==> src/rtl/elastic_fill_monitor.sv <==
// Fill-level monitor for the RX elastic buffer: Gray pointers -> binary -> occupancy,
// sticky full/empty flags, and a hysteresis FSM issuing one SKP add/delete request at a time.
module elastic_fill_monitor #(
    parameter int BUFFER_DEPTH = 16,
    parameter int HIGH_WM      = 12,
    parameter int LOW_WM       = 4,
    parameter int GUARD_CYCLES = 4
) (
    input  logic                            clk,
    input  logic                            rst_n,
    input  logic                            enable,
    input  logic [$clog2(BUFFER_DEPTH):0]   gray_read_pointer,
    input  logic [$clog2(BUFFER_DEPTH):0]   gray_write_pointer,
    input  logic                            skp_ack,
    input  logic                            err_clr,
    output logic [$clog2(BUFFER_DEPTH):0]   fill_level,
    output logic                            delete_req,
    output logic                            add_req,
    output logic                            full_err,
    output logic                            empty_err
);

    localparam int AW = $clog2(BUFFER_DEPTH);
    localparam int PW = AW + 1;
    localparam int CW = $clog2(GUARD_CYCLES + 1);

    localparam logic [PW-1:0] DEPTH_P = PW'(BUFFER_DEPTH);
    localparam logic [PW-1:0] HIGH_P  = PW'(HIGH_WM);
    localparam logic [PW-1:0] LOW_P   = PW'(LOW_WM);
    localparam logic [CW-1:0] GUARD_P = CW'(GUARD_CYCLES - 1);

    typedef enum logic [1:0] {
        S_IDLE  = 2'd0,
        S_DEL   = 2'd1,
        S_ADD   = 2'd2,
        S_GUARD = 2'd3
    } state_t;

    function automatic logic [PW-1:0] gray2bin(input logic [PW-1:0] g);
        logic [PW-1:0] b;
        b[PW-1] = g[PW-1];
        for (int i = PW - 2; i >= 0; i--) begin
            b[i] = b[i+1] ^ g[i];
        end
        return b;
    endfunction

    logic [PW-1:0] r_wr_bin;
    logic [PW-1:0] r_rd_bin;
    logic [PW-1:0] r_fill;
    logic          r_full_err;
    logic          r_empty_err;
    state_t        r_state;
    logic [CW-1:0] r_guard_cnt;
    logic          r_del_req;
    logic          r_add_req;

    logic [PW-1:0] w_diff;
    logic          w_diff_ok;

    // Modular subtract handles the pointer wrap; anything above DEPTH is an illegal pointer pair.
    assign w_diff    = r_wr_bin - r_rd_bin;
    assign w_diff_ok = (w_diff <= DEPTH_P);

    always_ff @(posedge clk or negedge rst_n) begin
        if (!rst_n) begin
            r_wr_bin <= '0;
            r_rd_bin <= '0;
            r_fill   <= '0;
        end else begin
            r_wr_bin <= gray2bin(gray_write_pointer);
            r_rd_bin <= gray2bin(gray_read_pointer);
            r_fill   <= w_diff_ok ? w_diff : DEPTH_P;
        end
    end

    // Sticky flags: a new set condition outranks a simultaneous clear.
    always_ff @(posedge clk or negedge rst_n) begin
        if (!rst_n) begin
            r_full_err  <= 1'b0;
            r_empty_err <= 1'b0;
        end else begin
            r_full_err  <= (r_fill == DEPTH_P) | (r_full_err & ~err_clr);
            r_empty_err <= ((r_fill == '0) & enable) | (r_empty_err & ~err_clr);
        end
    end

    always_ff @(posedge clk or negedge rst_n) begin
        if (!rst_n) begin
            r_state     <= S_IDLE;
            r_guard_cnt <= '0;
            r_del_req   <= 1'b0;
            r_add_req   <= 1'b0;
        end else if (!enable) begin
            r_state     <= S_IDLE;
            r_guard_cnt <= '0;
            r_del_req   <= 1'b0;
            r_add_req   <= 1'b0;
        end else begin
            case (r_state)
                S_IDLE: begin
                    if (r_fill >= HIGH_P) begin
                        r_state   <= S_DEL;
                        r_del_req <= 1'b1;
                    end else if (r_fill <= LOW_P) begin
                        r_state   <= S_ADD;
                        r_add_req <= 1'b1;
                    end
                end
                S_DEL, S_ADD: begin
                    // Request is held regardless of fill until the buffer control acknowledges it.
                    if (skp_ack) begin
                        r_state     <= S_GUARD;
                        r_guard_cnt <= GUARD_P;
                        r_del_req   <= 1'b0;
                        r_add_req   <= 1'b0;
                    end
                end
                S_GUARD: begin
                    if (r_guard_cnt == '0) begin
                        r_state <= S_IDLE;
                    end else begin
                        r_guard_cnt <= r_guard_cnt - 1'b1;
                    end
                end
                default: begin
                    r_state     <= S_IDLE;
                    r_guard_cnt <= '0;
                    r_del_req   <= 1'b0;
                    r_add_req   <= 1'b0;
                end
            endcase
        end
    end

    assign fill_level = r_fill;
    assign delete_req = r_del_req;
    assign add_req    = r_add_req;
    assign full_err   = r_full_err;
    assign empty_err  = r_empty_err;

endmodule

==> config.mk <==
export PLATFORM = ihp-sg13g2
export DESIGN_NAME = elastic_fill_monitor
export DESIGN_NICKNAME = d
export VERILOG_FILES = /design/src/rtl/elastic_fill_monitor.sv
export SDC_FILE = /design/constraint.sdc
export NUM_CORES = 1
export LEC_CHECK = 0
export BUFFER_PORTS_ARGS = -buffer_cell sg13g2_buf_1
export CORE_MARGIN = 20
export CORE_UTILIZATION = 40
export CTS_CLUSTER_SIZE = 7
export DETAILED_ROUTE_END_ITERATION = 10
export SLEW_MARGIN = 20
export SYNTH_ARGS = -nofsm -noshare
export SYNTH_HDL_FRONTEND = slang
export SYNTH_SLANG_ARGS = --single-unit
export TNS_END_PERCENT = 10
==> constraint.sdc <==
create_clock -name clk -period 1.1 [get_ports clk]
set_input_delay 0.11 -clock clk [delete_from_list [all_inputs] [get_ports clk]]
set_output_delay 0.11 -clock clk [all_outputs]
set_load 0.005 [all_outputs]
---- Word-level counts from Yosys, hierarchy flattened ----
Index checks and enable logic that the tools add are counted.
word-level totals
  bits in registers ....................... 24
  bits of input ports ..................... 15
  logic and storage cells ................. 68
operators by class
  multiplexer cells ....................... 19
  reduce and logical (&&, ||, !) cells .... 8
  equal/unequal tests ..................... 13
  add/subtract/negate cells ............... 2
  order comparisons ....................... 3
  bitwise operators ....................... 14
operators by type and width
  cell                                                                              number
  3-bit != test, second input constant                                              6
  2-bit 2-to-1 mux                                                                  5
  3-bit 2-to-1 mux                                                                  3
  3-bit AND reduction                                                               3
  1-bit bitwise XOR                                                                 8
  1-bit 2-to-1 mux                                                                  6
  3-bit by 1-bit != test with 1-bit output, second input constant                   2
  2-bit case mux with 3 select lines                                                1
  3-bit case mux with 2 select lines                                                1
  5-bit == test, second input constant                                              1
  5-bit by 4-bit >= comparator with 1-bit output, second input constant             1
  5-bit by 3-bit less-or-equal comparator with 1-bit output, second input constant  1
  5-bit less-or-equal comparator, second input constant                             1
  5-bit logical NOT                                                                 1
  5-bit 2-to-1 mux                                                                  1
  5-bit subtractor                                                                  1
  2-bit == test, second input constant                                              2
  4-bit != test, second input constant                                              1
  1-bit case mux with 2 select lines                                                2
  4-bit AND reduction                                                               1
  1-bit bitwise AND                                                                 3
  3-bit logical NOT                                                                 1
  3-bit by 1-bit subtractor with 3-bit output, second input constant                1
  2-bit by 1-bit == test with 1-bit output, second input constant                   1
  4 further kinds                                                                   5

---- Longest topological paths before layout ----
Gate-level depths: netlist (run 1).
  word-level depth ........................ 5
  gate-level depth with buffers ........... 6

---- Least setup slack after synthesis (run 1) ----
No wires, ideal clock.
  kind .................................... register to register
  start ................................... register r_wr_bin[0]
  end ..................................... register r_fill[0] (netlist: fill_level[0])
  setup time .............................. 0.127 ns
  stages on the path, launching flop included .. 6
  arrival ................................. 0.819 ns
  slack ................................... 0.154 ns
  clock period less this slack ............ 0.946 ns
  path buffers ............................ 0
  path through ............................ dfrbpq_1 nand2b_2 o21ai_1 a221oi_1 or3_2 a22oi_1
on the way
  word-level cells in the longest chain between the ends .. 3
RTL lines
  what                            line  text
  start: declaration              48    logic [PW-1:0] r_wr_bin;
  start signal: assignment        71    r_wr_bin <= gray2bin(gray_write_pointer);
  5-bit subtractor (*)            62    assign w_diff = r_wr_bin - r_rd_bin;
  5-bit less-or-equal comparator  63    assign w_diff_ok = (w_diff <= DEPTH_P);
  5-bit 2-to-1 mux (*)            73    r_fill <= w_diff_ok ? w_diff : DEPTH_P;
  end signal: assignment          73
  end: declaration                50    logic [PW-1:0] r_fill;
Every way passes the cells marked *; elsewhere a longest branch is shown, timed or not.
A chain may end at the register's enable or synchronous reset.

---- Final worst setup path (run 1) ----
  start ................................... register r_wr_bin[0]
  end ..................................... register r_fill[4] (netlist: fill_level[4])
The elaborated chain is that of the path after synthesis.

==> impl_metrics.json, run 1 <==
{
  "drc": 0,
  "ios": 24,
  "synth_fp_nets": 130,
  "taps": 0,
  "portBuffers": 23,
  "diodes": 0,
  "startpoint": "r_wr_bin[0]$_DFF_PN0_",
  "worstSetupEndpointType": "register",
  "r2r_end": "fill_level[4]$_DFF_PN0_",
  "netSwitchingPower_w": 0.000569,
  "power.leakage_nw": 169,
  "ff_latch_area_sq_mm": 0.00118,
  "die-width_microns": 112,
  "finalSetupTns_ns": 0,
  "cts.sinks": 24,
  "drt_iter0_drc": 40,
  "switching_share_pct": 22.8,
  "multiInputGateArea_sq_um": 826,
  "nets": 163,
  "fin_crit_sh_pct": 92.8,
  "post_drt_wl_per_cell_microns": 20.0,
  "p_seq_share_pct": 63.8,
  "hold_class": "primary input to register",
  "required_ns": 1.17,
  "viasPerCell": 5.92,
  "maxSlewViolCount": 0,
  "drive_above_1_share_pct": 5.48,
  "num_vias": 864,
  "drtPass1Iterations": 4,
  "grt_start_max_net_pins": 9,
  "grtUsageTotal_pct": 3.64,
  "ys_seq_elements": 24,
  "powerDensity_mw_per_mm2": 1080,
  "cts_root_buf": "buf_4",
  "ys_types": 23,
  "ir_drop_mv": 5.13,
  "overflow": 0,
  "avgSynthCellArea_sq_um": 17.9,
  "p_comb_share_pct": 22.7,
  "p_int_w": 0.00193,
  "setup_violations": 0,
  "maxCapViolCount": 0,
  "clk_path_buf_depth": 2,
  "tightestPinTransition_ns": 0.206,
  "die-area_sq_mm": 0.0125,
  "grt_pass1_vias": 900,
  "wl_metal4_microns": 36,
  "fillers": 295,
  "path_class": "register to register",
  "r2r_start": "r_wr_bin[0]$_DFF_PN0_",
  "rrSetupSlack_ns": 0.08,
  "ys_seq_area_share_pct": 57.0,
  "dp_hpwl_microns": 2360,
  "skew_ns": 0.00820,
  "place_inst": 141,
  "gp_congestion": 0.522,
  "clkPwrFrac_pct": 13.4,
  "rows": 18,
  "crit_path_start_kind": "register",
  "rsz0062_at_grt": "no",
  "grt_pass1_wl_microns": 5060,
  "reg2reg_depth": 5,
  "drv_fanout": 0,
  "netlist_area_sq_mm": 0.00206,
  "max_freq_mhz": 979,
  "fp.coreArea_sq_mm": 0.00487,
  "final-hold-violation-count": 0,
  "area_growth_pct": 12.7,
  "cts_max_level": 2,
  "yosys_warnings": 1,
  "cp-endpoint": "fill_level[4]$_DFF_PN0_",
  "drt-metal2-wl_microns": 1480,
  "final_cells": 146,
  "finalCriticalPeriod_ns": 1.02,
  "dr_wl_metal3_microns": 1410,
  "wl_microns": 2930,
  "outcome": "finished, final reports clean",
  "tritoncts": "built",
  "slew_headroom_pct": 91.8,
  "antenna_found_initial": 0,
  "antenna_left": 0,
  "synthesis.instances": 115,
  "worstPathArrival_ns": 1.09,
  "cts.reportedPaths.clkPinSlew_ns": 0.04,
  "cts_buffers": 5,
  "cp_max_fo": 4,
  "clk_latency_ns": 0.19,
  "start_util_pct": 42.4,
  "fp.dieH_microns": 112
}
what timing repair did:
| action | CTS | global route |
|---|---|---|
| setup endpoints to repair | 0 | 1 |
| resized for setup | 0 | 1 |
| setup buffers | 0 | 0 |
| hold buffers | 0 | 0 |
per-layer routing:
metal	track usage [%]	vias to the layer above	part of all wire (%)
Metal1	-	475	-
Metal2	8.87	380	51
Metal3	6.05	9	48
Metal4	0	0	1.2
Metal5	0	-	0
power groups by stage:
stage	combinational, W	clock, W	sequential (W)
after floorplan	0.000435	0	0.00157
after global placement	0.000567	0	0.00160
after detailed placement	0.000573	0	0.00161
after CTS	0.000577	0.000345	0.00159
after global routing	0.000657	0.000378	0.00162
final	0.000568	0.000336	0.00160
sequential cells by signal (all words and copies together), names as in the netlist:
| name | count |
|---|---|
| add_req | 1 |
| delete_req | 1 |
| empty_err | 1 |
| fill_level | 5 |
| full_err | 1 |
| r_guard_cnt | 3 |
| r_rd_bin | 5 |
| r_state | 2 |
| r_wr_bin | 5 |
synth_stat cells, drive strengths merged:
cell,count,area (sq um)
dfrbpq,24,1180
nand2b,13,123
o21ai,12,109
a21oi,9,81.6
nor2,9,65.3
inv,8,43.5
xor2,8,116
a22oi,5,54.2
nor2b,5,45.4
nand2,4,29.0
a221oi,3,43.5
xnor2,3,43.5
and2,2,18.1
buf,2,16.3
nor4,2,21.8
or3,2,27.2
a21o,1,12.7
and3,1,12.7
nand3b,1,12.7
or2,1,9.07
cell families after synthesis:
kind of cell              after synthesis  share of synthesized area, %
DFF                                    24                          57.0
and+or+nand+nor                        40                          17.7
AOI/OAI and AO/OA                      30                          14.6
xor gates and xnor gates               11                          7.75
buffers and inverters                  10                          2.91
critical path: stages (launching register included):
cell and delay [ns]:
dfrbpq_1 0.18, nand2b_2 0.12, o21ai_1 0.17, a221oi_1 0.13, o21ai_1 0.19, and2_1 0.12
final cells by class:
class | instances | area share [%]
multi-input cells | 81 | 35.5
inverters | 8 | 1.88
flip-flops and latches | 24 | 50.7
clock buffers | 5 | 3.13
repair buffers | 28 | 8.75
how the worst min path moves through the flow:
stage / startpoint / end / slack [ns] / depth (start not counted)
6_report: gray_write_pointer[4] / r_wr_bin[4]$_DFF_PN0_ / 0.03 / 1
2_1_floorplan: gray_read_pointer[4] / r_rd_bin[4]$_DFF_PN0_ / 0.14 / 0
5_1_grt: gray_read_pointer[4] / r_rd_bin[4]$_DFF_PN0_ / 0.02 / 1
4_1_cts: gray_write_pointer[4] / r_wr_bin[4]$_DFF_PN0_ / 0.02 / 1
3_5_place_dp: gray_write_pointer[4] / r_wr_bin[4]$_DFF_PN0_ / 0.22 / 1
3_3_place_gp: gray_write_pointer[4] / r_wr_bin[4]$_DFF_PN0_ / 0.22 / 1
cells in the final DEF (no fill, tap or decap):
master | synthesis | layout
dfrbpq_1 | 24 | 23
xor2_1 | 8 | 8
o21ai_1 | 12 | 12
a21oi_1 | 9 | 9
or3_1 | 1 | 1
inv_1 | 8 | 8
nor2_1 | 9 | 9
or2_1 | 1 | 1
and2_1 | 2 | 2
and3_1 | 1 | 1
buf_1 | 1 | 28
a221oi_1 | 3 | 3
nand2b_2 | 1 | 1
a21o_1 | 1 | 1
nand2b_1 | 12 | 12
nand2_1 | 4 | 4
xnor2_1 | 3 | 3
nor4_1 | 2 | 2
nand3b_1 | 1 | 1
dfrbpq_2 | 0 | 1
or3_2 | 1 | 1
nor2b_1 | 5 | 5
buf_4 | 0 | 5
a22oi_1 | 5 | 5
per-stage QoR:
stage               hold slack [ns]  instance area (sq um)  util, %  total power, W  setup WS (ns)
floorplan                     0.142                   2060        -         0.00200          0.154
global placement              0.216                   2250     46.2         0.00216          0.119
detailed placement            0.220                   2250     46.2         0.00218         0.0835
CTS                          0.0239                   2320     47.7         0.00251         0.0722
global route                 0.0177                   2320     47.7         0.00265        0.00102
finish                       0.0274                   2320     47.7         0.00250         0.0787
Power figures use the tool's default switching activity.
==> inputs of run 2 (changes only) <==
HOLD_SLACK_MARGIN = 0.03   (was unset)
==> impl_metrics.json, run 2 (synthesis gave the netlist of run 1 again) <==
{
  "outcome": "finished, final reports clean",
  "gp_congestion": 0.522,
  "post_drt_wl_per_cell_microns": 19.9,
  "portBuffers": 23,
  "worstSetupEndpointType": "register",
  "hold_class": "primary input to register",
  "fp.dieH_microns": 112,
  "powerDensity_mw_per_mm2": 1060,
  "tritoncts": "built",
  "ios": 24,
  "r2r_end": "fill_level[4]$_DFF_PN0_",
  "max_stage_delay_ns": 0.36,
  "final-hold-violation-count": 0,
  "rrSetupSlack_ns": 0.08,
  "cp_max_fo": 2,
  "finalSetupTns_ns": 0,
  "reg2reg_depth": 5,
  "drt_iter0_drc": 35,
  "r2r_start": "r_wr_bin[0]$_DFF_PN0_",
  "cts_root_buf": "buf_4",
  "grtUsageTotal_pct": 3.67,
  "holdPathEnd": "r_wr_bin[0]$_DFF_PN0_",
  "dp_hpwl_microns": 2360,
  "crit_top_cell": "xor2_1",
  "tightestPinTransition_ns": 0.206,
  "path_class": "primary input to register",
  "max_freq_mhz": 963,
  "place_area_sq_mm": 0.00225,
  "maxSlewViolCount": 0,
  "min_from": "gray_write_pointer[0]",
  "cts_buffers": 5,
  "setup_violations": 0,
  "power.total_w": 0.00251,
  "min_path_cells": 2,
  "place_inst": 141,
  "grt_start_max_net_pins": 9,
  "crit_path_start_kind": "primary input",
  "rows": 18,
  "viasPerCell": 5.79,
  "slew_headroom_pct": 91.8,
  "antenna_left": 0,
  "grt_pass1_wl_microns": 5120,
  "wl_microns": 2990,
  "wl_metal4_microns": 21,
  "num_vias": 868,
  "startpoint": "gray_write_pointer[4]",
  "dr_wl_metal3_microns": 1400,
  "cts.sinks": 24,
  "drt-metal2-wl_microns": 1570,
  "diodes": 0,
  "cp_cell_sequence": "dlygate4sd3_1 > xor2_1 > xor2_1 > xor2_1 > xor2_1",
  "fin_crit_sh_pct": 94.4,
  "die-area_sq_mm": 0.0125,
  "grt_pass1_vias": 907,
  "clk_latency_ns": 0.19,
  "final_common_cell": "buf_1",
  "crit_slowest_cell": "dlygate4sd3_1",
  "drc": 0,
  "final_area_sq_mm": 0.00237,
  "fp.coreArea_sq_mm": 0.00487,
  "final_cells": 150,
  "fillers": 291,
  "clk_path_buf_depth": 2,
  "final_cell_mix": "buf_1 (30), dfrbpq_1 (23), nand2b_1 (12), o21ai_1 (12)",
  "worstPathArrival_ns": 1.10,
  "taps": 0,
  "ir_drop_mv": 4.71,
  "maxCapViolCount": 0,
  "drv_fanout": 0,
  "cts_max_level": 2,
  "start_util_pct": 42.4,
  "antenna_found_initial": 0,
  "drtPass1Iterations": 4,
  "whs_ns": 0.0681,
  "drive_above_1_share_pct": 5.33,
  "die-width_microns": 112,
  "required_ns": 1.16,
  "area_growth_pct": 15.0,
  "overflow": 0,
  "finalCriticalPeriod_ns": 1.04,
  "power.leakage_nw": 167,
  "nets": 167,
  "cts.reportedPaths.clkPinSlew_ns": 0.04,
  "skew_ns": 0.00801
}
==> run 2: cell types whose count changed in the layout (fill, tap and decap cells not counted) <==
cell	change
dlygate4sd3_1	+2
buf_1	+2
==> run 2: report_power, final <==
group | switching, W | internal, W | total (W)
sequential | 0.000119 | 0.00148 | 0.00160
combinational | 0.000286 | 0.000294 | 0.000580
clock | 0.000169 | 0.000167 | 0.000336
==> run 2: layer usage <==
layer,track usage [%],share of wire [%],up-vias
Metal5,0,0,-
Metal2,9.03,52,377
Metal3,6.05,47,7
Metal1,-,-,484
Metal4,0,0.70,0
==> run 2: timing repair <==
item,in CTS,in global routing
hold buffers,2,0
endpoints found under the hold margin,2,0
endpoints found under the setup margin,0,2
setup buffers,0,3
gates resized for setup,0,1
==> run 2: how the worst max path moves through the flow <==
stage	end	slack [ns]	cells after the start
after detailed placement	fill_level[0]$_DFF_PN0_	0.08	5
after global routing	r_wr_bin[0]$_DFF_PN0_	-0.01	5
after CTS	r_wr_bin[0]$_DFF_PN0_	0.04	6
final	r_wr_bin[0]$_DFF_PN0_	0.06	5
after global placement	fill_level[0]$_DFF_PN0_	0.12	5
after floorplan	fill_level[0]$_DFF_PN0_	0.15	5
==> run 2: critical path, delay by kind of cell <==
| kind | cells | cell delay [ns] |
|---|---|---|
| XOR/XNOR | 4 | 0.63 |
| buffers and inverters | 1 | 0.36 |
==> run 2: area by class of cell <==
class	count	area, sq um	area share (%)
inverter	8	43.5	1.84
clock buffer	5	72.6	3.06
multi-input combinational	81	826	34.8
timing repair buffer	32	250	10.6
sequential	24	1180	49.7
==> run 2: stage by stage <==
step	util [%]	setup WS, ns
after CTS	48.4	0.0437
after global placement	46.2	0.119
final	48.7	0.0611
after global routing	48.7	-0.0144
after detailed placement	46.2	0.0835
after floorplan	-	0.154
==> inputs of run 3 (changes only) <==
CELL_PAD_IN_SITES_DETAIL_PLACEMENT = 0   (was unset)
CELL_PAD_IN_SITES_GLOBAL_PLACEMENT = 1   (was unset)
PLACE_DENSITY_LB_ADDON = 0.1   (was unset)
==> impl_metrics.json, run 3 (synthesis gave the netlist of run 1 again) <==
{
  "gp_congestion": 0.514,
  "required_ns": 1.16,
  "tightestPinTransition_ns": 0.202,
  "cts.reportedPaths.clkPinSlew_ns": 0.04,
  "fp.coreArea_sq_mm": 0.00487,
  "crit_path_start_kind": "primary input",
  "setup_violations": 0,
  "worstSetupEndpointType": "register",
  "rsz0062_at_grt": "no",
  "worst-path-buf-inv": 2,
  "hold_class": "primary input to register",
  "grt_pass1_wl_microns": 5050,
  "outcome": "finished, final reports clean",
  "die-area_sq_mm": 0.0125,
  "max_stage_delay_ns": 0.35,
  "rows": 18,
  "max_freq_mhz": 976,
  "die-width_microns": 112,
  "fp.dieH_microns": 112,
  "powerDensity_mw_per_mm2": 1060,
  "drv_fanout": 0,
  "maxCapViolCount": 0,
  "cp_top_family": "XOR/XNOR gates",
  "start_util_pct": 42.4,
  "drive_above_1_share_pct": 4.64,
  "wl_microns": 3120,
  "drc": 0,
  "diodes": 0,
  "cp_cell_sequence": "dlygate4sd3_1 > buf_1 > xor2_1 > xor2_1 > xor2_1 > xor2_1",
  "final-hold-violation-count": 0,
  "clk_latency_ns": 0.19,
  "post-cts-setup-buffer-count": 0,
  "slew_headroom_pct": 91.9,
  "finalSetupTns_ns": 0,
  "cts_buffers": 5,
  "dp_hpwl_microns": 2470,
  "ir_drop_mv": 8.69,
  "drtPass1Iterations": 4,
  "tritoncts": "built",
  "maxSlewViolCount": 0,
  "antenna_found_initial": 0,
  "finalCriticalPeriod_ns": 1.02,
  "final_cell_mix": "buf_1 (31), dfrbpq_1 (24), nand2b_1 (12), o21ai_1 (12)",
  "power.leakage_nw": 166,
  "power.total_w": 0.00252,
  "taps": 0,
  "cts_root_buf": "buf_4",
  "overflow": 0,
  "nets": 168,
  "grtUsageTotal_pct": 3.67,
  "grt_pass1_vias": 912,
  "skew_ns": 0.00871,
  "num_vias": 860,
  "worstPathArrival_ns": 1.09,
  "cts.sinks": 24,
  "grt_start_max_net_pins": 9,
  "cp_max_fo": 2,
  "viasPerCell": 5.70,
  "antenna_left": 0,
  "path_class": "primary input to register",
  "post_drt_wl_per_cell_microns": 20.6,
  "cts_max_level": 2,
  "portBuffers": 23,
  "clk_path_buf_depth": 2,
  "ios": 24,
  "drt_iter0_drc": 34,
  "crit_slowest_cell": "dlygate4sd3_1",
  "final_common_cell": "buf_1",
  "area_growth_pct": 15.2,
  "fin_crit_sh_pct": 93.1,
  "crit_top_cell": "xor2_1"
}
==> run 3: area by class of cell <==
type / instances / area (sq um)
fillers: 283 / 2490
clock buffers: 5 / 72.6
multi-input cells: 81 / 826
flip-flops and latches: 24 / 1180
inverters: 8 / 43.5
repair buffers: 33 / 258
==> run 3: path summary, 6_finish.rpt <==
check	startpoint	to	slack (ns)	cells after the start
worst max-delay path	gray_read_pointer[4]	r_rd_bin[0]$_DFF_PN0_	0.08	6
min in group asynchronous	rst_n	r_guard_cnt[0]$_DFFE_PN0P_	0.24	1
worst min-delay path	gray_read_pointer[0]	r_rd_bin[0]$_DFF_PN0_	0.07	2
max in group asynchronous	rst_n	r_wr_bin[3]$_DFF_PN0_	0.59	2
worst min register to register	r_wr_bin[0]$_DFF_PN0_	fill_level[0]$_DFF_PN0_	0.29	2
worst max register to register	r_wr_bin[0]$_DFF_PN0_	fill_level[4]$_DFF_PN0_	0.12	5
==> run 3: routing by layer <==
| layer | wire length (microns) | part of all wire [%] | track usage (%) | vias up |
|---|---|---|---|---|
| Metal2 | 1560 | 50 | 8.63 | 371 |
| Metal4 | 24 | 0.77 | 0 | 0 |
| Metal5 | 0 | 0 | 0 | - |
| Metal1 | - | - | - | 481 |
| Metal3 | 1540 | 49 | 6.31 | 8 |
==> run 3: stage by stage <==
step | std cells | setup slack, ns | hold WS, ns | area, sq um | utilization [%]
3_5_place_dp | 144 | 0.123 | 0.218 | 2270 | 46.6
2_1_floorplan | 115 | 0.154 | 0.142 | 2060 | -
3_3_place_gp | 144 | 0.147 | 0.217 | 2270 | 46.6
5_1_grt | 151 | 0.0000343 | 0.0651 | 2380 | 48.8
6_report | 151 | 0.0759 | 0.0690 | 2380 | 48.8
4_1_cts | 151 | 0.0640 | 0.0645 | 2380 | 48.8
==> run 3: timing repair <==
| action | in CTS | in global routing |
|---|---|---|
| endpoints found under the hold margin | 2 | 0 |
| gates resized for setup | 0 | 0 |
| hold buffers | 2 | 0 |
==> run 3: report_power, final <==
group	internal [W]	switching, W
sequential	0.00147	0.000109
combinational	0.000298	0.000307
clock	0.000167	0.000164
total	0.00194	0.000580
